This run uses the IHP SG13G2 PDK with a modified .lib file. The gates' delay, capacitance and power values were changed, so the results differ from those of the original IHP SG13G2. The other PDK files (.lef, .gds, wire RC) are unchanged.

==> src/rtl/csi2_tx_pkg.sv <==
// Shared constants and state encoding for the CSI-2 TX lane distributor.
package csi2_tx_pkg;

  localparam logic [7:0]  SYNC_BYTE        = 8'hB8;
  localparam int unsigned DATA_LANES_DEF   = 4;
  localparam int unsigned TRAIL_CYCLES_DEF = 2;
  localparam int unsigned EXIT_CYCLES_DEF  = 8;
  localparam int unsigned EXIT_CNT_W       = 8;

  typedef enum logic [2:0] {
    IDLE,
    HS_REQ,
    SYNC,
    DATA,
    TRAIL,
    EXIT
  } tx_state_t;

endpackage

==> src/rtl/dphy_tx_lane_trail.sv <==
// One D-PHY lane: holds the outgoing HS byte, remembers bit 7 of the last
// byte sent and generates the HS trailer once started.
module dphy_tx_lane_trail
  import csi2_tx_pkg::*;
#(
  parameter int unsigned TRAIL_CYCLES = TRAIL_CYCLES_DEF
) (
  input  logic       clk,
  input  logic       rst,
  input  logic       load,
  input  logic [7:0] load_byte,
  input  logic       start,
  output logic [7:0] hs_data,
  output logic       hs_valid,
  output logic       trail_done_c
);

  localparam int unsigned CNT_W = $clog2(TRAIL_CYCLES + 1);

  logic [CNT_W-1:0] cnt_q;
  logic             last_bit_q;
  logic             trailing_q;
  logic             fin_q;

  // Byte register, trailer counter and completion flag.
  always_ff @(posedge clk) begin
    if (rst) begin
      hs_data    <= '0;
      hs_valid   <= 1'b0;
      cnt_q      <= '0;
      last_bit_q <= 1'b0;
      trailing_q <= 1'b0;
      fin_q      <= 1'b0;
    end else if (load) begin
      hs_data    <= load_byte;
      hs_valid   <= 1'b1;
      last_bit_q <= load_byte[7];
      trailing_q <= 1'b0;
      fin_q      <= 1'b0;
    end else if (start) begin
      hs_data    <= {8{~last_bit_q}};
      hs_valid   <= 1'b1;
      cnt_q      <= CNT_W'(TRAIL_CYCLES - 1);
      trailing_q <= 1'b1;
      fin_q      <= 1'b0;
    end else if (trailing_q) begin
      if (cnt_q != '0) begin
        cnt_q <= cnt_q - CNT_W'(1);
      end else begin
        hs_valid   <= 1'b0;
        trailing_q <= 1'b0;
        fin_q      <= 1'b1;
      end
    end
  end

  // Done while the final trailer byte is on the wire, so the FSM leaves TRAIL
  // at the same edge that drops the last valid.
  assign trail_done_c = fin_q | (trailing_q & (cnt_q == '0));

endmodule

==> src/rtl/dphy_tx_lane_dist.sv <==
// CSI-2 TX lane distributor: requests HS mode, sends SoT sync, stripes packet
// words over the lanes, appends per-lane trailers and holds the HS-exit gap.
module dphy_tx_lane_dist
  import csi2_tx_pkg::*;
#(
  parameter int unsigned DATA_LANES   = DATA_LANES_DEF,
  parameter int unsigned TRAIL_CYCLES = TRAIL_CYCLES_DEF,
  parameter int unsigned EXIT_CYCLES  = EXIT_CYCLES_DEF
) (
  input  logic                       byte_clk_i,
  input  logic                       rst_i,
  input  logic [DATA_LANES-1:0][7:0] word_i,
  input  logic                       valid_i,
  input  logic                       last_i,
  input  logic [DATA_LANES-1:0]      keep_i,
  output logic                       ready_o,
  output logic                       hs_req_o,
  input  logic                       hs_ready_i,
  output logic [DATA_LANES-1:0][7:0] hs_data_o,
  output logic [DATA_LANES-1:0]      hs_valid_o,
  output logic                       underflow_o,
  output logic                       busy_o
);

  localparam logic [EXIT_CNT_W-1:0] EXIT_LAST = EXIT_CNT_W'(EXIT_CYCLES - 1);

  tx_state_t                 state_q, state_d;
  logic [DATA_LANES-1:0]     load, start, done, keep_eff;
  logic [DATA_LANES-1:0]     pend_q, pend_d;
  logic [EXIT_CNT_W-1:0]     exit_q, exit_d;
  logic                      sel_sync;
  logic                      uflow_d;

  // An all-zero keep on the last word still sends lane 0.
  always_comb begin
    keep_eff = (keep_i == '0) ? DATA_LANES'(1) : keep_i;
  end

  // Next state, lane load/start strobes, pending-trailer mask and exit count.
  always_comb begin
    state_d  = state_q;
    load     = '0;
    start    = '0;
    pend_d   = pend_q;
    exit_d   = exit_q;
    sel_sync = 1'b0;
    uflow_d  = 1'b0;
    case (state_q)
      IDLE: begin
        if (valid_i) state_d = HS_REQ;
      end
      HS_REQ: begin
        if (hs_ready_i) state_d = SYNC;
      end
      SYNC: begin
        load     = '1;
        sel_sync = 1'b1;
        state_d  = DATA;
      end
      DATA: begin
        if (valid_i) begin
          if (last_i) begin
            load    = keep_eff;
            start   = ~keep_eff;
            pend_d  = keep_eff;
            state_d = TRAIL;
          end else begin
            load = '1;
          end
        end else begin
          start   = '1;
          pend_d  = '0;
          uflow_d = 1'b1;
          state_d = TRAIL;
        end
      end
      TRAIL: begin
        start  = pend_q;
        pend_d = '0;
        if (&done) begin
          state_d = EXIT;
          exit_d  = '0;
        end
      end
      EXIT: begin
        if (exit_q == EXIT_LAST) state_d = IDLE;
        else exit_d = exit_q + EXIT_CNT_W'(1);
      end
      default: state_d = IDLE;
    endcase
  end

  // State, counters and registered control outputs.
  always_ff @(posedge byte_clk_i) begin
    if (rst_i) begin
      state_q     <= IDLE;
      pend_q      <= '0;
      exit_q      <= '0;
      ready_o     <= 1'b0;
      hs_req_o    <= 1'b0;
      underflow_o <= 1'b0;
      busy_o      <= 1'b0;
    end else begin
      state_q     <= state_d;
      pend_q      <= pend_d;
      exit_q      <= exit_d;
      ready_o     <= (state_d == DATA);
      hs_req_o    <= (state_d inside {HS_REQ, SYNC, DATA, TRAIL});
      underflow_o <= uflow_d;
      busy_o      <= (state_d != IDLE);
    end
  end

  for (genvar i = 0; i < DATA_LANES; i++) begin : g_lane
    dphy_tx_lane_trail #(
      .TRAIL_CYCLES(TRAIL_CYCLES)
    ) u_lane (
      .clk          (byte_clk_i),
      .rst          (rst_i),
      .load         (load[i]),
      .load_byte    (sel_sync ? SYNC_BYTE : word_i[i]),
      .start        (start[i]),
      .hs_data      (hs_data_o[i]),
      .hs_valid     (hs_valid_o[i]),
      .trail_done_c (done[i])
    );
  end

endmodule
==> config.mk <==
export PLATFORM = ihp-sg13g2
export DESIGN_NAME = dphy_tx_lane_dist
export DESIGN_NICKNAME = d
export VERILOG_FILES = /design/src/rtl/csi2_tx_pkg.sv /design/src/rtl/dphy_tx_lane_trail.sv /design/src/rtl/dphy_tx_lane_dist.sv
export SDC_FILE = /design/constraint.sdc
export NUM_CORES = 1
export LEC_CHECK = 0
export BUFFER_PORTS_ARGS = -buffer_cell sg13g2_buf_2
export CELL_PAD_IN_SITES_DETAIL_PLACEMENT = 0
export CELL_PAD_IN_SITES_GLOBAL_PLACEMENT = 1
export CORE_UTILIZATION = 40
export DETAILED_ROUTE_END_ITERATION = 16
export LIB_FILES = /design/modified/sg13g2_stdcell_typ_1p20V_25C.lib
export PLACE_DENSITY = 0.87
export SLEW_MARGIN = 15
export SYNTH_ARGS = -nofsm -noshare
export SYNTH_HDL_FRONTEND = slang
export SYNTH_SLANG_ARGS = --single-unit
export TNS_END_PERCENT = 50
==> constraint.sdc <==
create_clock -name byte_clk_i -period 1.3 [get_ports byte_clk_i]
set_input_delay 0.065 -clock byte_clk_i [delete_from_list [all_inputs] [get_ports byte_clk_i]]
set_output_delay 0.065 -clock byte_clk_i [all_outputs]
set_load 0.02 [all_outputs]
==> ihp-sg13g2_excerpts/config.mk <==
# From ihp-sg13g2/config.mk (excerpt)
# A value set with ?= is a default, which the design's own settings replace.
export DONT_USE_CELLS += \
sg13g2_lgcp_1 \
sg13g2_sighold \
sg13g2_slgcp_1 \
sg13g2_dfrbp_2
export MIN_ROUTING_LAYER    ?= Metal2
export MAX_ROUTING_LAYER    ?= Metal5
==> ihp-sg13g2_excerpts/tech.lef <==
# From ihp-sg13g2/lef/sg13g2_tech.lef (excerpt)
LAYER Metal2
  TYPE ROUTING ;
  DIRECTION VERTICAL ;
  PITCH 0.48 ;
  WIDTH 0.20 ;
END Metal2
LAYER Metal3
  TYPE ROUTING ;
  DIRECTION HORIZONTAL ;
  PITCH 0.42 ;
  WIDTH 0.20 ;
END Metal3
LAYER Metal4
  TYPE ROUTING ;
  DIRECTION VERTICAL ;
  PITCH 0.48 ;
  WIDTH 0.20 ;
END Metal4
LAYER Metal5
  TYPE ROUTING ;
  DIRECTION HORIZONTAL ;
  PITCH 0.42 ;
  WIDTH 0.20 ;
END Metal5
# From ihp-sg13g2/lef/sg13g2_stdcell.lef (excerpt)
SITE CoreSite
  CLASS CORE ;
  SIZE 0.48 BY 3.78 ;
END CoreSite
==> ihp-sg13g2_excerpts/setRC.tcl <==
# From ihp-sg13g2/setRC.tcl (excerpt)
# Resistance in kohm and capacitance in pF, per um of wire. Final timing uses extracted values instead.
set_layer_rc -layer Metal2 -resistance 2.53519E-03 -capacitance 1.69121E-04
set_layer_rc -layer Metal3 -resistance 1.54329E-03 -capacitance 1.82832E-04
set_layer_rc -layer Metal4 -resistance 6.31424E-04 -capacitance 1.66454E-04
set_layer_rc -layer Metal5 -resistance 6.84051E-04 -capacitance 8.57431E-05
set_wire_rc -signal -resistance 2.07259E-03 -capacitance 1.73072E-04
set_wire_rc -clock -resistance 2.48603E-03 -capacitance 1.44812E-04
==> ihp-sg13g2_excerpts/modified/cells.lib <==
/* Modified .lib (not the original IHP SG13G2 values) */
/* An excerpt, not the whole library; the values are the modified ones that the flow read. It holds,
   for a selection of cell families, the type with the most instances after synthesis (run 1). It
   also covers part of the worst setup path after synthesis (run 1). Delay tables are given for some
   arcs of that path, cut to the rows and columns near its slews and loads. Of an arc's conditions,
   only those that set its delay on the path are kept. The other tables are samples, cut to their
   first index points. Everything else is left out. */
/* /design/modified/sg13g2_stdcell_typ_1p20V_25C.lib (modified) */
library (sg13g2_stdcell_typ_1p20V_25C) {
  delay_model : table_lookup;
  capacitive_load_unit (1,pf);
  leakage_power_unit : "1pW";
  time_unit : "1ns";
  voltage_unit : "1V";
  input_threshold_pct_fall : 50;
  input_threshold_pct_rise : 50;
  nom_voltage : 1.2;
  output_threshold_pct_fall : 50;
  output_threshold_pct_rise : 50;
  slew_lower_threshold_pct_fall : 20;
  slew_lower_threshold_pct_rise : 20;
  slew_upper_threshold_pct_fall : 80;
  slew_upper_threshold_pct_rise : 80;
  power_lut_template (POWER_7x7ds1) {
    variable_1 : input_transition_time;
    variable_2 : total_output_net_capacitance;
  }
  lu_table_template (TIMING_DELAY_7x7ds1) {
    variable_1 : input_net_transition;
    variable_2 : total_output_net_capacitance;
  }
  power_lut_template (passive_POWER_7x1ds1) {
    variable_1 : input_transition_time;
  }
  cell (sg13g2_a21oi_1) {
    area : 9.072;
    cell_leakage_power : 92.7264;
    pin (Y) {
      direction : "output";
      function : "!((A1*A2)+B1)";
      internal_power () {
        related_pin : "B1";
        rise_power (POWER_7x7ds1) {
          index_1 ("0.0186, 0.0966");
          index_2 ("0.001, 0.0234");
          values ( \
            "0.00194021, 0.00232732", \
            "0.00188878, 0.00211201" \
          );
        }
      }
    }
    pin (A1) {
      direction : "input";
      capacitance : 0.00265225;
    }
    pin (A2) {
      direction : "input";
      capacitance : 0.00268355;
    }
    pin (B1) {
      direction : "input";
      capacitance : 0.0025329;
    }
  }
  cell (sg13g2_a221oi_1) {
    area : 14.5152;
    pin (Y) {
      direction : "output";
      function : "!((A1*A2)+(B1*B2)+C1)";
      timing () {
        related_pin : "A2";
        timing_sense : negative_unate;
        timing_type : combinational;
        when : "(A1 * B1 * !B2 * !C1)";
        cell_rise (TIMING_DELAY_7x7ds1) {
          index_1 ("0.0186, 0.0966");
          index_2 ("0.001, 0.0234");
          values ( \
            "0.0628691, 0.168688", \
            "0.0789106, 0.185396" \
          );
        }
      }
    }
    pin (A1) {
      direction : "input";
      capacitance : 0.00261056;
    }
    pin (A2) {
      direction : "input";
      capacitance : 0.00264217;
    }
    pin (B1) {
      direction : "input";
      capacitance : 0.00257359;
    }
    pin (B2) {
      direction : "input";
      capacitance : 0.00265812;
    }
    pin (C1) {
      direction : "input";
      capacitance : 0.00251319;
    }
  }
  cell (sg13g2_and2_1) {
    area : 9.072;
    cell_leakage_power : 72.9333;
    pin (X) {
      direction : "output";
      function : "(A*B)";
    }
    pin (A) {
      direction : "input";
      capacitance : 0.00239001;
    }
    pin (B) {
      direction : "input";
      capacitance : 0.00238395;
    }
  }
  cell (sg13g2_and3_1) {
    area : 12.7008;
    pin (X) {
      direction : "output";
      function : "(A*B*C)";
      timing () {
        related_pin : "B";
        timing_sense : positive_unate;
        timing_type : combinational;
        cell_rise (TIMING_DELAY_7x7ds1) {
          index_1 ("0.0186, 0.0966");
          index_2 ("0.001, 0.0234, 0.039");
          values ( \
            "0.0971227, 0.171081, 0.214303", \
            "0.127185, 0.20185, 0.245109" \
          );
        }
      }
    }
    pin (A) {
      direction : "input";
      capacitance : 0.00238358;
    }
    pin (B) {
      direction : "input";
      capacitance : 0.00236355;
    }
    pin (C) {
      direction : "input";
      capacitance : 0.00237113;
    }
  }
  cell (sg13g2_buf_1) {
    area : 7.2576;
    cell_leakage_power : 61.7775;
    pin (X) {
      direction : "output";
      function : "A";
    }
    pin (A) {
      direction : "input";
      capacitance : 0.00201442;
    }
  }
  cell (sg13g2_buf_4) {
    area : 14.5152;
    pin (X) {
      direction : "output";
      function : "A";
      timing () {
        related_pin : "A";
        timing_sense : positive_unate;
        timing_type : combinational;
        cell_rise (TIMING_DELAY_7x7ds1) {
          index_1 ("0.0186, 0.0966, 0.174");
          index_2 ("0.001, 0.0936");
          values ( \
            "0.0425176, 0.0878832", \
            "0.0675372, 0.113612", \
            "0.0852414, 0.1328" \
          );
        }
      }
    }
    pin (A) {
      direction : "input";
      capacitance : 0.00329491;
    }
  }
  cell (sg13g2_dfrbpq_1) {
    area : 48.9888;
    cell_leakage_power : 398.202;
    pin (Q) {
      direction : "output";
      function : "IQ";
      timing () {
        related_pin : "CLK";
        timing_sense : non_unate;
        timing_type : rising_edge;
        cell_fall (TIMING_DELAY_7x7ds1) {
          index_1 ("0.0186, 0.0966");
          index_2 ("0.001, 0.0234");
          values ( \
            "0.148114, 0.200753", \
            "0.184218, 0.236979" \
          );
        }
      }
    }
    pin (CLK) {
      direction : "input";
      capacitance : 0.00354519;
      internal_power () {
        rise_power (passive_POWER_7x1ds1) {
          index_1 ("0.0186, 0.0966, 0.174");
          values ( \
            "0.00773276, 0.00746235, 0.00748083" \
          );
        }
      }
    }
    pin (D) {
      direction : "input";
      capacitance : 0.00181711;
    }
    pin (RESET_B) {
      direction : "input";
      capacitance : 0.00651092;
    }
    ff (IQ,IQN) {
      clear : "RESET_B'";
      clocked_on : "CLK";
      next_state : "D";
    }
  }
  cell (sg13g2_inv_1) {
    area : 5.4432;
    cell_leakage_power : 67.4134;
    pin (Y) {
      direction : "output";
      function : "!(A)";
      timing () {
        related_pin : "A";
        timing_sense : negative_unate;
        timing_type : combinational;
        cell_rise (TIMING_DELAY_7x7ds1) {
          index_1 ("0.0186, 0.0966");
          index_2 ("0.001, 0.0234");
          values ( \
            "0.0207703, 0.0857459", \
            "0.0402317, 0.128653" \
          );
        }
      }
    }
    pin (A) {
      direction : "input";
      capacitance : 0.00263805;
    }
  }
  cell (sg13g2_mux2_1) {
    area : 18.144;
    cell_leakage_power : 155.194;
    pin (X) {
      direction : "output";
      function : "(!S*A0)+(S*A1)";
      timing () {
        related_pin : "A0";
        timing_sense : positive_unate;
        timing_type : combinational;
        cell_rise (TIMING_DELAY_7x7ds1) {
          index_1 ("0.0186, 0.0966, 0.174");
          index_2 ("0.001, 0.0234, 0.039");
          values ( \
            "0.0676534, 0.128128, 0.16614", \
            "0.0980647, 0.158824, 0.196918", \
            "0.118759, 0.180283, 0.2185" \
          );
        }
      }
    }
    pin (A0) {
      direction : "input";
      capacitance : 0.00250249;
    }
    pin (A1) {
      direction : "input";
      capacitance : 0.00259615;
    }
    pin (S) {
      direction : "input";
      capacitance : 0.00454528;
    }
  }
  cell (sg13g2_nand2_1) {
    area : 7.2576;
    cell_leakage_power : 41.4353;
    pin (Y) {
      direction : "output";
      function : "!(A*B)";
      internal_power () {
        related_pin : "B";
        rise_power (POWER_7x7ds1) {
          index_1 ("0.0186, 0.0966");
          index_2 ("0.001, 0.0234");
          values ( \
            "0.00101662, 0.00109351", \
            "0.000937114, 0.00102257" \
          );
        }
      }
    }
    pin (A) {
      direction : "input";
      capacitance : 0.00369399;
    }
    pin (B) {
      direction : "input";
      capacitance : 0.00381199;
    }
  }
  cell (sg13g2_nand2_2) {
    area : 10.8864;
    pin (Y) {
      direction : "output";
      function : "!(A*B)";
      timing () {
        related_pin : "B";
        timing_sense : negative_unate;
        timing_type : combinational;
        cell_fall (TIMING_DELAY_7x7ds1) {
          index_1 ("0.0186, 0.0966");
          index_2 ("0.001, 0.0468");
          values ( \
            "0.0321982, 0.127858", \
            "0.0550613, 0.163347" \
          );
        }
      }
    }
    pin (A) {
      direction : "input";
      capacitance : 0.00715727;
    }
    pin (B) {
      direction : "input";
      capacitance : 0.00731281;
    }
  }
  cell (sg13g2_nor2_2) {
    area : 10.8864;
    pin (Y) {
      direction : "output";
      function : "!(A+B)";
      timing () {
        related_pin : "B";
        timing_sense : negative_unate;
        timing_type : combinational;
        cell_rise (TIMING_DELAY_7x7ds1) {
          index_1 ("0.0186, 0.0966, 0.174");
          index_2 ("0.001, 0.0234");
          values ( \
            "0.0267124, 0.0854128", \
            "0.044363, 0.114588", \
            "0.0534456, 0.138987" \
          );
        }
      }
    }
    pin (A) {
      direction : "input";
      capacitance : 0.00719612;
    }
    pin (B) {
      direction : "input";
      capacitance : 0.00694936;
    }
  }
  cell (sg13g2_nor3_1) {
    area : 9.072;
    cell_leakage_power : 71.3131;
    pin (Y) {
      direction : "output";
      function : "!(A+B+C)";
    }
    pin (A) {
      direction : "input";
      capacitance : 0.00373362;
    }
    pin (B) {
      direction : "input";
      capacitance : 0.0037476;
    }
    pin (C) {
      direction : "input";
      capacitance : 0.00359446;
    }
  }
  cell (sg13g2_o21ai_1) {
    area : 9.072;
    cell_leakage_power : 129.173;
    pin (Y) {
      direction : "output";
      function : "!((A1+A2)*B1)";
      timing () {
        related_pin : "A1";
        timing_sense : negative_unate;
        timing_type : combinational;
        cell_rise (TIMING_DELAY_7x7ds1) {
          index_1 ("0.0186, 0.0966");
          index_2 ("0.001, 0.0234, 0.039");
          values ( \
            "0.0454522, 0.152066, 0.225069", \
            "0.0648368, 0.174102, 0.247297" \
          );
        }
      }
    }
    pin (A1) {
      direction : "input";
      capacitance : 0.00350641;
    }
    pin (A2) {
      direction : "input";
      capacitance : 0.00347422;
    }
    pin (B1) {
      direction : "input";
      capacitance : 0.00333802;
    }
  }
  cell (sg13g2_or2_1) {
    area : 9.072;
    cell_leakage_power : 120.64;
    pin (X) {
      direction : "output";
      function : "(A+B)";
      timing () {
        related_pin : "A";
        timing_sense : positive_unate;
        timing_type : combinational;
        cell_rise (TIMING_DELAY_7x7ds1) {
          index_1 ("0.0186, 0.0966, 0.174");
          index_2 ("0.001, 0.0234");
          values ( \
            "0.0450934, 0.0978728", \
            "0.0748243, 0.128022", \
            "0.0939976, 0.147891" \
          );
        }
      }
    }
    pin (A) {
      direction : "input";
      capacitance : 0.00254281;
    }
    pin (B) {
      direction : "input";
      capacitance : 0.00236603;
    }
  }
  cell (sg13g2_tiehi) {
    area : 7.2576;
    cell_leakage_power : 31.3557;
    pin (L_HI) {
      direction : "output";
      function : "1";
    }
  }
  cell (sg13g2_xnor2_1) {
    area : 14.5152;
    cell_leakage_power : 107.122;
    pin (Y) {
      direction : "output";
      function : "!(A^B)";
      timing () {
        related_pin : "A";
        timing_sense : non_unate;
        timing_type : combinational;
        cell_rise (TIMING_DELAY_7x7ds1) {
          index_1 ("0.0186, 0.0966, 0.174");
          index_2 ("0.001, 0.0234");
          values ( \
            "0.0293739, 0.100664", \
            "0.0442464, 0.118035", \
            "0.0534855, 0.133038" \
          );
        }
      }
    }
    pin (A) {
      direction : "input";
      capacitance : 0.00601532;
    }
    pin (B) {
      direction : "input";
      capacitance : 0.00544449;
    }
  }
}
The following results are with the modified .lib, not the original.
# Word level (Yosys, flattened, before mapping)
# Index checks and enable logic that the tools add are counted.
[totals]
ff_bits = 75
out_inout_bits = 40
wordCells = 203
[op_classes]
add_sub_neg = 5
eq_ne = 17
n_mux = 74
bitwise = 22
n_reduce_logical = 54
[ops]
columns = ["operator", "n"]
rows = [
  ["8-bit 2-to-1 mux", 14],
  ["2-bit nonzero test", 18],
  ["1-bit 2-to-1 mux", 30],
  ["4-bit 2-to-1 mux", 7],
  ["2-bit 2-to-1 mux", 12],
  ["4-bit case mux with 2 select lines", 3],
  ["3-bit 2-to-1 mux", 6],
  ["3-bit case mux with 6 select lines", 1],
  ["2-bit AND reduction", 9],
  ["8-bit case mux with 2 select lines", 1],
  ["3-bit inequality test, second input constant", 5],
  ["3-bit AND reduction", 5],
  ["3-bit nonzero test", 5],
  ["1-bit NOT", 13],
  ["3-bit by 2-bit equality test with 1-bit output, second input constant", 4],
  ["3-bit OR reduction", 4],
  ["2-bit OR reduction", 5],
  ["3-bit equality test, second input constant", 3],
  ["8-bit by 1-bit adder with 8-bit output, second input constant", 1],
  ["8-bit by 3-bit equality test with 1-bit output, second input constant", 1],
  ["2-bit zero test", 4],
  ["2-bit by 1-bit subtractor with 2-bit output, second input constant", 4],
  ["3-bit by 1-bit equality test with 1-bit output, second input constant", 2],
  ["1-bit AND", 4],
  ["7 further kinds", 11],
]

# Logic depth before layout (Yosys ltp)
# Gate-level depths: netlist (run 1).
[logic_depth]
depth_word = 8
depth_mapped = 7

# Cells and area by module
# Synthesis (run 1) repeated with hierarchy kept, for this count alone.
[unflattened]
hier_cells = 463
area_unflattened_um2 = 7348.2
[modules_own_cells]
columns = ["module", "instances", "cells_per_inst", "area_each_um2"]
rows = [
  ["dphy_tx_lane_trail", 4, 72, 1232.0],
  ["dphy_tx_lane_dist", 1, 175, 2420.3],
]

# Worst setup path after synthesis (run 1)
# No wires, ideal clock.
[synth_timing]
path_kind = "register to register"
start = "register state_q[2]"
end = "register g_lane[1].u_lane.hs_data[6]"
setup_ns = 0.120
arrival_ns = 0.776
setup_slack_ns = 0.404
path_stages_with_launch = 8
path_buffers = 2
synth_period_minus_slack_ns = 0.896
cell_sequence = "dfrbpq_1 -> buf_16 -> nand2b_2 -> nor2_2 -> and3_1 -> buf_4 -> nand2_2 -> a221oi_1"
[synth_between]
elab_chain_len = 4
[synth_rtl]
columns = ["element", "line_no", "text"]
rows = [
  ["start, declared", "dphy_tx_lane_dist.sv:27", "tx_state_t state_q, state_d;"],
  ["start signal, assigned", "dphy_tx_lane_dist.sv:104", "state_q <= state_d;"],
  ["3-bit by 2-bit equality test with 1-bit output", "dphy_tx_lane_dist.sv:48", "case (state_q)"],
  ["1-bit 2-to-1 mux", "dphy_tx_lane_dist.sv:48", ""],
  ["8-bit 2-to-1 mux", "dphy_tx_lane_dist.sv:121", ".load_byte (sel_sync ? SYNC_BYTE : word_i[i]),"],
  ["8-bit 2-to-1 mux", "dphy_tx_lane_trail.sv:34", "end else if (load) begin"],
  ["end signal, assigned", "dphy_tx_lane_trail.sv:35", "hs_data <= load_byte;"],
  ["end signal, assigned", "dphy_tx_lane_trail.sv:41", "hs_data <= {8{~last_bit_q}};"],
  ["end, declared", "dphy_tx_lane_trail.sv:13", "output logic [7:0] hs_data,"],
]
# Parallel ways exist; a longest one is shown, timed or not.
# A chain may end at the register's enable or synchronous reset.

# Final worst setup path (run 1)
[layout_timing]
start = "register state_q[2]"
end = "register g_lane[3].u_lane.hs_data[5]"
[layout_between]
elab_chain_len = 4
[layout_rtl]
columns = ["element", "line_no"]
rows = [
  ["3-bit by 2-bit equality test with 1-bit output", "dphy_tx_lane_dist.sv:48"],
  ["1-bit 2-to-1 mux", "dphy_tx_lane_dist.sv:48"],
  ["8-bit 2-to-1 mux", "dphy_tx_lane_dist.sv:121"],
  ["8-bit 2-to-1 mux", "dphy_tx_lane_trail.sv:34"],
  ["end signal, assigned", "dphy_tx_lane_trail.sv:35"],
  ["end signal, assigned", "dphy_tx_lane_trail.sv:41"],
  ["end, declared", "dphy_tx_lane_trail.sv:13"],
]
# Parallel ways exist; a longest one is shown, timed or not.

# Cells and area after synthesis (run 1), for the excerpt's cell types
[synth_cell_usage]
columns = ["cell", "n", "total_area_um2"]
rows = [
  ["dfrbpq_1", 75, 3674.2],
  ["a21oi_1", 47, 426.4],
  ["nand2_1", 44, 319.3],
  ["inv_1", 43, 234.1],
  ["o21ai_1", 33, 299.4],
  ["a221oi_1", 27, 391.9],
  ["nor3_1", 18, 163.3],
  ["buf_1", 17, 123.4],
  ["and2_1", 13, 117.9],
  ["and3_1", 8, 101.6],
  ["mux2_1", 4, 72.6],
  ["xnor2_1", 4, 58.1],
  ["nand2_2", 3, 32.7],
  ["or2_1", 3, 27.2],
  ["buf_4", 2, 29.0],
  ["nor2_2", 2, 21.8],
  ["tiehi", 1, 7.3],
  ["other types (18)", 74, 783.7],
  ["all cells", 418, 6883.7],
]

# Worst setup path after synthesis (run 1), arc by arc
# No wires, ideal clock.
[synth_launch]
path_kind = "register to register"
launch_clock_arrival_ns = 0.0000
[synth_arcs]
columns = ["cell", "pins", "edges", "input_slew_ns", "output_load_pF", "arc_delay_ns", "out_arrival_ns"]
rows = [
  ["dfrbpq_1", "CLK to Q", "rise to fall", 0.0000, 0.0149, 0.1722, 0.1722],
  ["buf_16", "A to X", "fall to fall", 0.0522, 0.0258, 0.0501, 0.2223],
  ["nand2b_2", "A_N to Y", "fall to fall", 0.0132, 0.0378, 0.1586, 0.3809],
  ["nor2_2", "B to Y", "fall to rise", 0.1176, 0.0156, 0.0952, 0.4761],
  ["and3_1", "B to X", "rise to rise", 0.0822, 0.0034, 0.1298, 0.6059],
  ["buf_4", "A to X", "rise to rise", 0.0339, 0.0341, 0.0637, 0.6696],
  ["nand2_2", "B to Y", "rise to fall", 0.0306, 0.0026, 0.0391, 0.7087],
  ["a221oi_1", "A2 to Y", "fall to rise", 0.0207, 0.0018, 0.0671, 0.7758],
]
[synth_path_end]
arrival_ns = 0.7758
t_required_ns = 1.1798
setup_slack_ns = 0.4040

The following results are with the modified .lib, not the original.
==> impl_metrics.csv, run 1 <==
group,metric,value,unit
final_layout,area_delta_synth_final,30.13,%
placed_design,dp_cells,576,
sta,finalHoldViolCount,0,
worst_setup_path,critical_path_required,1.36,ns
worst_setup_path,crit_type,"reg2reg",
final_layout,diodes,0,
drt,wl_metal2,7.706,mm
die,die_h,166.2,µm
sta,setup_viol,0,
drt,drt_iter0_drc,186,
clocking,cts_tree,"built",
logic_synthesis,syn_avg_cell_area,16.47,µm²
sta,drv_fanout,1,
clocking,cts.repair.resized,0,
worst_setup_path,path_cells,"inv_1 > nor3_1 > buf_1 > a21oi_2 > nor3_1 > a221oi_1",
placed_design,placed_cell_area,8101,µm²
grt,grt_pass1_vias,3504,
final_layout,drive_gt1_share,17.68,%
sta,clock.fmax,914.5,MHz
clocking,postCtsSetupBuffers,0,
worst_setup_path,start_kind,"flip-flop",
worst_setup_path,crit_path_top_delay_cell,"nor3_1",
worst_setup_path,slowest_delay,0.25,ns
clocking,cts.path.max_buffers,2,
drt,drc,0,
worst_setup_path,worstSetupEndpointType,"flip-flop",
placed_design,post-place-ws,0.2376,ns
drt,first_pass_iters,4,
sta,finalWorstSetupSlack,0.2066,ns
final_layout,final_cell_area,8958,µm²
grt,grt_usage,6.941,%
die,tap_cells,0,
worst_setup_path,path_common_cell,"nor3_1",
grt,grt_max_degree,17,
drt,wl_metal3,6.059,mm
final_layout,final_cell_count_no_fill,622,
worst_setup_path,cp.arrival,1.15,ns
logic_synthesis,seq_area_frac_synth,53.37,%
clocking,cts.sinks,75,
sta,relSlewSlack,88.17,%
sta,rsz0062_at_grt,"false",
sta,min_period_over_period,84.11,%
grt,grt-ovfl-total,0,
clocking,clock_latency,0.18,ns
drt,wl_per_cell,22.72,µm
grt,grt_pass1_wl,22.17,mm
worst_setup_path,critPathBufInv,2,
drt,post_drt_via_cell_ratio,5.513,
worst_setup_path,crit_fanout,8,
final_layout,utilization,53.38,%
clocking,h-tree-depth,4,
clocking,root_buffer,"buf_4",
clocking,clk_pin_slew,0.02,ns
status,violations,"max-fanout violations",
drt,dr_wl_metal4,365,µm
sta,post-route-min-period,1.093,ns
clocking,cts_buffers,17,
power,p_per_area,470.4,nW/µm²
sta,hold_ws,0.01207,ns
hold_path,worstHoldPathType,"in2reg",
final_layout,nets,660,
logic_synthesis,yosysWarnings,1,
sta,setup_tns,0,ns
worst_setup_path,crit_cells,6,
placed_design,port_buffers,80,
placed_design,gp_congestion,0.5481,
hold_path,min_path_cells,3,
worst_setup_path,cp_top_family,"simple AND/OR/NAND/NOR gates",
logic_synthesis,synth_cell_type_count,35,
sta,tightest_slew,0.2966,ns
power,irDropWorstVdd,12.52,mV
die,rows,34,
die,die_w,166.2,µm
logic_synthesis,synth-seq-cells,75,
sta,fin_skew,0.002598,ns
sta,slew_viol_final,0,
worst_setup_path,ff2ff_path_depth,6,
drt,antenna_left,0,
die,io_pins,81,
drt,vias,3429,
die,dieArea,27620,µm²
die,start_util,41.03,%
power,power,4.213,mW
grt,antenna_found_initial,0,
placed_design,dpl.hpwl,10.90,mm
power,p_leak,305.7,nW
flow_run,cap_viol_max_count,0,
drt,wl,14.13,mm
die,core,16780,µm²
logic_synthesis,synth_area,6884,µm²
logic_synthesis,synthCells,418,
status,outcome,"complete, but fails checks",
[metal layers]
metal	share of wire [%]	GRT usage, %
Metal3	43	10.71
Metal4	2.6	0
Metal5	0	0
Metal2	55	17.89
[cells in the final DEF (no fill, tap or decap), types with 18 or more instances in the layout]
cell type       n
buf_2          80
dfrbpq_1       75
tiehi          75
a21oi_1        47
nand2_1        44
inv_1          43
o21ai_1        33
buf_1          28
a221oi_1       27
dlygate4sd3_1  24
nor3_1         18
nor2_1         18
[kinds of logic (layout without fill, tap and decap cells)]
family	count (synthesis)	after routing	synth area share, %
simple gates	143	143	18.32
compound gates	124	124	19.29
flops	75	75	53.37
buf+inv	67	197	7.011
xor+xnor	4	4	0.8435
mux	4	4	1.054
other cells	1	75	0.1054
[worst paths after layout]
kind	slack, ns	endpoint	start
min	0.01	g_lane[3].u_lane.hs_data[0]$_SDFFE_PP0P_	word_i[24]
max	0.21	g_lane[3].u_lane.hs_data[5]$_SDFFE_PP0P_	state_q[2]$_SDFF_PP0_
max reg2reg	0.21	g_lane[3].u_lane.hs_data[5]$_SDFFE_PP0P_	state_q[2]$_SDFF_PP0_
min reg2reg	0.25	g_lane[3].u_lane.hs_data[2]$_SDFFE_PP0P_	g_lane[3].u_lane.hs_data[2]$_SDFFE_PP0P_
[sequential cells by signal, summed over array words and instances (netlist names)]
signal                    count
g_lane.u_lane.cnt_q           8
ready_o                       1
pend_q                        4
exit_q                        8
g_lane.u_lane.trailing_q      4
g_lane.u_lane.last_bit_q      4
underflow_o                   1
busy_o                        1
g_lane.u_lane.hs_valid        4
state_q                       3
g_lane.u_lane.fin_q           4
hs_req_o                      1
g_lane.u_lane.hs_data        32
[layout make-up]
cell class / count / area, µm²
Clock buffer: 22 / 464.5
Fill cell: 948 / 7822
Inverter: 43 / 234.1
Multi-Input combinational cell: 275 / 2720
Sequential cell: 75 / 3674
Tie cell: 75 / 544.3
Timing Repair Buffer: 132 / 1321
[worst register-to-register path, stage by stage (launching register included)]
cell and delay (ns):
dfrbpq_1 0.24, inv_1 0.09, nor3_1 0.25, buf_1 0.10, a21oi_2 0.05, nor3_1 0.18, a221oi_1 0.06
[power by group]
| part | switching [mW] | total [mW] | internal, mW |
|---|---|---|---|
| logic | 0.281 | 0.429 | 0.148 |
| registers | 0.0376 | 2.34 | 2.30 |
| clock network | 0.664 | 1.45 | 0.783 |
[Yosys cell counts]
cell type | count | share of area (%)
or4_1 | 1 | 0.21
buf_16 | 1 | 0.66
a21o_1 | 12 | 2.2
nor2_1 | 18 | 1.9
a21oi_2 | 1 | 0.21
inv_1 | 43 | 3.4
buf_8 | 1 | 0.34
dfrbpq_1 | 75 | 53
nand3_1 | 6 | 0.79
nor2_2 | 2 | 0.32
buf_1 | 17 | 1.8
a221oi_1 | 27 | 5.7
nand3b_1 | 1 | 0.18
nand4_1 | 1 | 0.16
nand2b_1 | 10 | 1.3
o21ai_1 | 33 | 4.3
nand2b_2 | 1 | 0.21
and3_1 | 8 | 1.5
a21oi_1 | 47 | 6.2
or2_1 | 3 | 0.40
nor2b_1 | 8 | 1.1
mux2_1 | 4 | 1.1
nand2_2 | 3 | 0.47
buf_2 | 3 | 0.40
buf_4 | 2 | 0.42
tiehi | 1 | 0.11
nand2_1 | 44 | 4.6
xnor2_1 | 4 | 0.84
or3_1 | 1 | 0.18
a22oi_1 | 4 | 0.63
and2_1 | 13 | 1.7
nor3_2 | 1 | 0.24
nor4_1 | 3 | 0.47
and4_1 | 1 | 0.21
nor3_1 | 18 | 2.4
[repair_timing]
item                       in CTS  in global routing
setup endpoints to repair       0                  0
hold buffers                   15                  9
hold endpoints to repair       15                  9
(Power assumes the default switching activity.)
==> inputs of run 2 (changes only) <==
Settings changed: PLACE_DENSITY 0.87 to 0.9.
Clock period 1.3 ns to 1 ns, I/O delays scaled along.
The following results are with the modified .lib, not the original.
==> impl_metrics.csv, run 2 (synthesized netlist as in run 1, its figures left out) <==
group,metric,value,unit
status,outcome,"complete, but fails checks",
status,violations,"max-fanout violations",
placed_design,dp_cells,588,
worst_setup_path,slowest_delay,0.21,ns
clocking,cts_tree,"built",
sta,finalHoldViolCount,0,
grt,grt_pass1_vias,3734,
die,rows,34,
worst_setup_path,cp.arrival,0.97,ns
power,switching_share,23.44,%
worst_setup_path,crit_fanout,8,
clocking,cts.path.max_buffers,2,
placed_design,port_buffers,80,
drt,drc,0,
drt,post_drt_via_cell_ratio,5.494,
sta,min_period_over_period,92.78,%
final_layout,nets,680,
power,power,5.509,mW
die,die_w,166.2,µm
hold_path,hold_path.startpoint,"word_i[7]",
worst_setup_path,worstSetupEndpointType,"flip-flop",
final_layout,final_cell_count_no_fill,642,
clocking,cts.sinks,75,
worst_setup_path,worstSetupStartpoint,"state_q[2]$_SDFF_PP0_",
die,die_h,166.2,µm
grt,antenna_found_initial,0,
sta,fin_skew,0.009141,ns
drt,vias,3527,
final_layout,diodes,0,
sta,rsz0062_at_grt,"false",
die,start_util,41.03,%
final_layout,layout_commonest_cell,"buf_2",
power,seqPwrFrac,55.3,%
grt,grt-ovfl-total,0,
flow_run,cap_viol_max_count,0,
final_layout,utilization,54.89,%
final_layout,largest_reg_flops,32,
drt,wl,14.47,mm
die,tap_cells,0,
drt,wl_metal3,6.135,mm
worst_setup_path,start_kind,"flip-flop",
sta,finalWorstSetupSlack,0.07218,ns
worst_setup_path,path_cells,"nand2b_2 > nor2_2 > and3_1 > buf_2 > nand2_1 > a221oi_1",
clocking,cts_buffers,17,
drt,wl_metal2,7.957,mm
power,p_per_area,598.2,nW/µm²
worst_setup_path,timing.rr.start,"state_q[2]$_SDFF_PP0_",
power,p_comb_share,10.5,%
placed_design,gp_congestion,0.5113,
worst_setup_path,crit_type,"reg2reg",
sta,tightest_slew,0.1982,ns
sta,setup_viol,0,
die,io_pins,81,
drt,first_pass_iters,4,
sta,slew_viol_final,0,
clocking,root_buffer,"buf_4",
sta,drv_fanout,1,
sta,setup_tns,0,ns
final_layout,reg.largest.list,"g_lane.u_lane.hs_data (32), exit_q (8), g_lane.u_lane.cnt_q (8)",
drt,antenna_left,0,
power,irDropWorstVdd,22.00,mV
final_layout,layout_common_cells,"buf_2 (86), tiehi (75), dfrbpq_1 (73)",
final_layout,top_register,"g_lane.u_lane.hs_data",
final_layout,drive_gt1_share,19.00,%
clocking,h-tree-depth,4,
worst_setup_path,crit_path_top_delay_cell,"dfrbpq_1",
grt,grt_pass1_wl,23.43,mm
power,p_sw,1.292,mW
drt,drt_iter0_drc,231,
drt,wl_per_cell,22.54,µm
final_layout,area_delta_synth_final,33.79,%
final_layout,fillers,937,
hold_path,worstHoldPathType,"in2reg",
worst_setup_path,critical_path_required,1.05,ns
clocking,clock_latency,0.18,ns
power,clkPwrFrac,34.2,%
sta,post-route-min-period,0.9278,ns
placed_design,dpl.hpwl,11.07,mm
placed_design,post-place-ws,0.02294,ns
power,p_int,4.217,mW
power,p_leak,299.3,nW
die,core,16780,µm²
drt,dr_wl_metal4,375,µm
grt,grt_usage,7.289,%
sta,clock.fmax,1078,MHz
grt,grt_max_degree,17,
clocking,clk_pin_slew,0.02,ns
die,dieArea,27620,µm²
sta,relSlewSlack,92.10,%
-- run 2: cell types whose count changed in the layout (fill, tap and decap cells not counted), moves of 2 or more --
| cell | previous run | this run |
|---|---|---|
| dfrbpq_2 | 0 | 2 |
| dfrbpq_1 | 75 | 73 |
| buf_1 | 28 | 34 |
| buf_2 | 80 | 86 |
| dlygate4sd3_1 | 24 | 31 |
-- run 2: per-layer routing --
metal | global-route usage [%] | share of wire, % | up-vias
Metal2 | 19.09 | 55 | 1588
Metal5 | 0 | 0 | -
Metal3 | 10.92 | 42 | 58
Metal4 | 0.1310 | 2.6 | 0
Metal1 | - | - | 1881
-- run 2: per-stage QoR --
stage / area (µm²) / hold slack [ns]
3_3_place_gp: 8203 / 0.1698
3_5_place_dp: 8203 / 0.1719
2_1_floorplan: 7421 / 0.1293
6_report: 9210 / 0.01740
5_1_grt: 9210 / 0.01377
4_1_cts: 9141 / 0.0005563
-- run 2: power groups by stage --
stage	Clock (mW)	Sequential (mW)	Combinational, mW
6_report	1.88	3.04	0.581
3_3_place_gp	0	3.05	0.504
3_5_place_dp	0	3.06	0.513
2_1_floorplan	0	3.10	0.255
5_1_grt	2.07	3.06	0.647
4_1_cts	1.94	3.04	0.568
-- run 2: worst paths after layout --
check	depth (start not counted)	end	slack, ns
setup / recovery	6	g_lane[1].u_lane.hs_data[2]$_SDFFE_PP0P_	0.07
setup reg to reg	6	g_lane[1].u_lane.hs_data[2]$_SDFFE_PP0P_	0.07
hold / removal	3	g_lane[0].u_lane.hs_data[7]$_SDFFE_PP0P_	0.02
hold reg to reg	2	g_lane[2].u_lane.hs_valid$_SDFFE_PP0P_	0.25
-- run 2: timing repair --
item,CTS,global route
gates resized for setup,0,6
endpoints found under the hold margin,29,4
hold buffers,29,2
setup buffers,0,1
setup endpoints to repair,0,34
-- run 2: worst max-delay path: cells and delay by family, from the launching register on --
kind | cells | cell delay (ns)
AOI/OAI and AO/OA | 1 | 0.08
buffers and inverters | 1 | 0.08
DFF | 1 | 0.21
and+or+nand+nor | 4 | 0.44
-- run 2: cell type report --
| class | instances | area [µm²] | area share (%) |
|---|---|---|---|
| tie | 75 | 544.3 | 5.910 |
| multi-input combinational | 275 | 2742 | 29.77 |
| timing repair buffer | 152 | 1548 | 16.80 |
| clock buffer | 22 | 464.5 | 5.043 |
| inverter | 43 | 234.1 | 2.541 |
| sequential | 75 | 3678 | 39.93 |
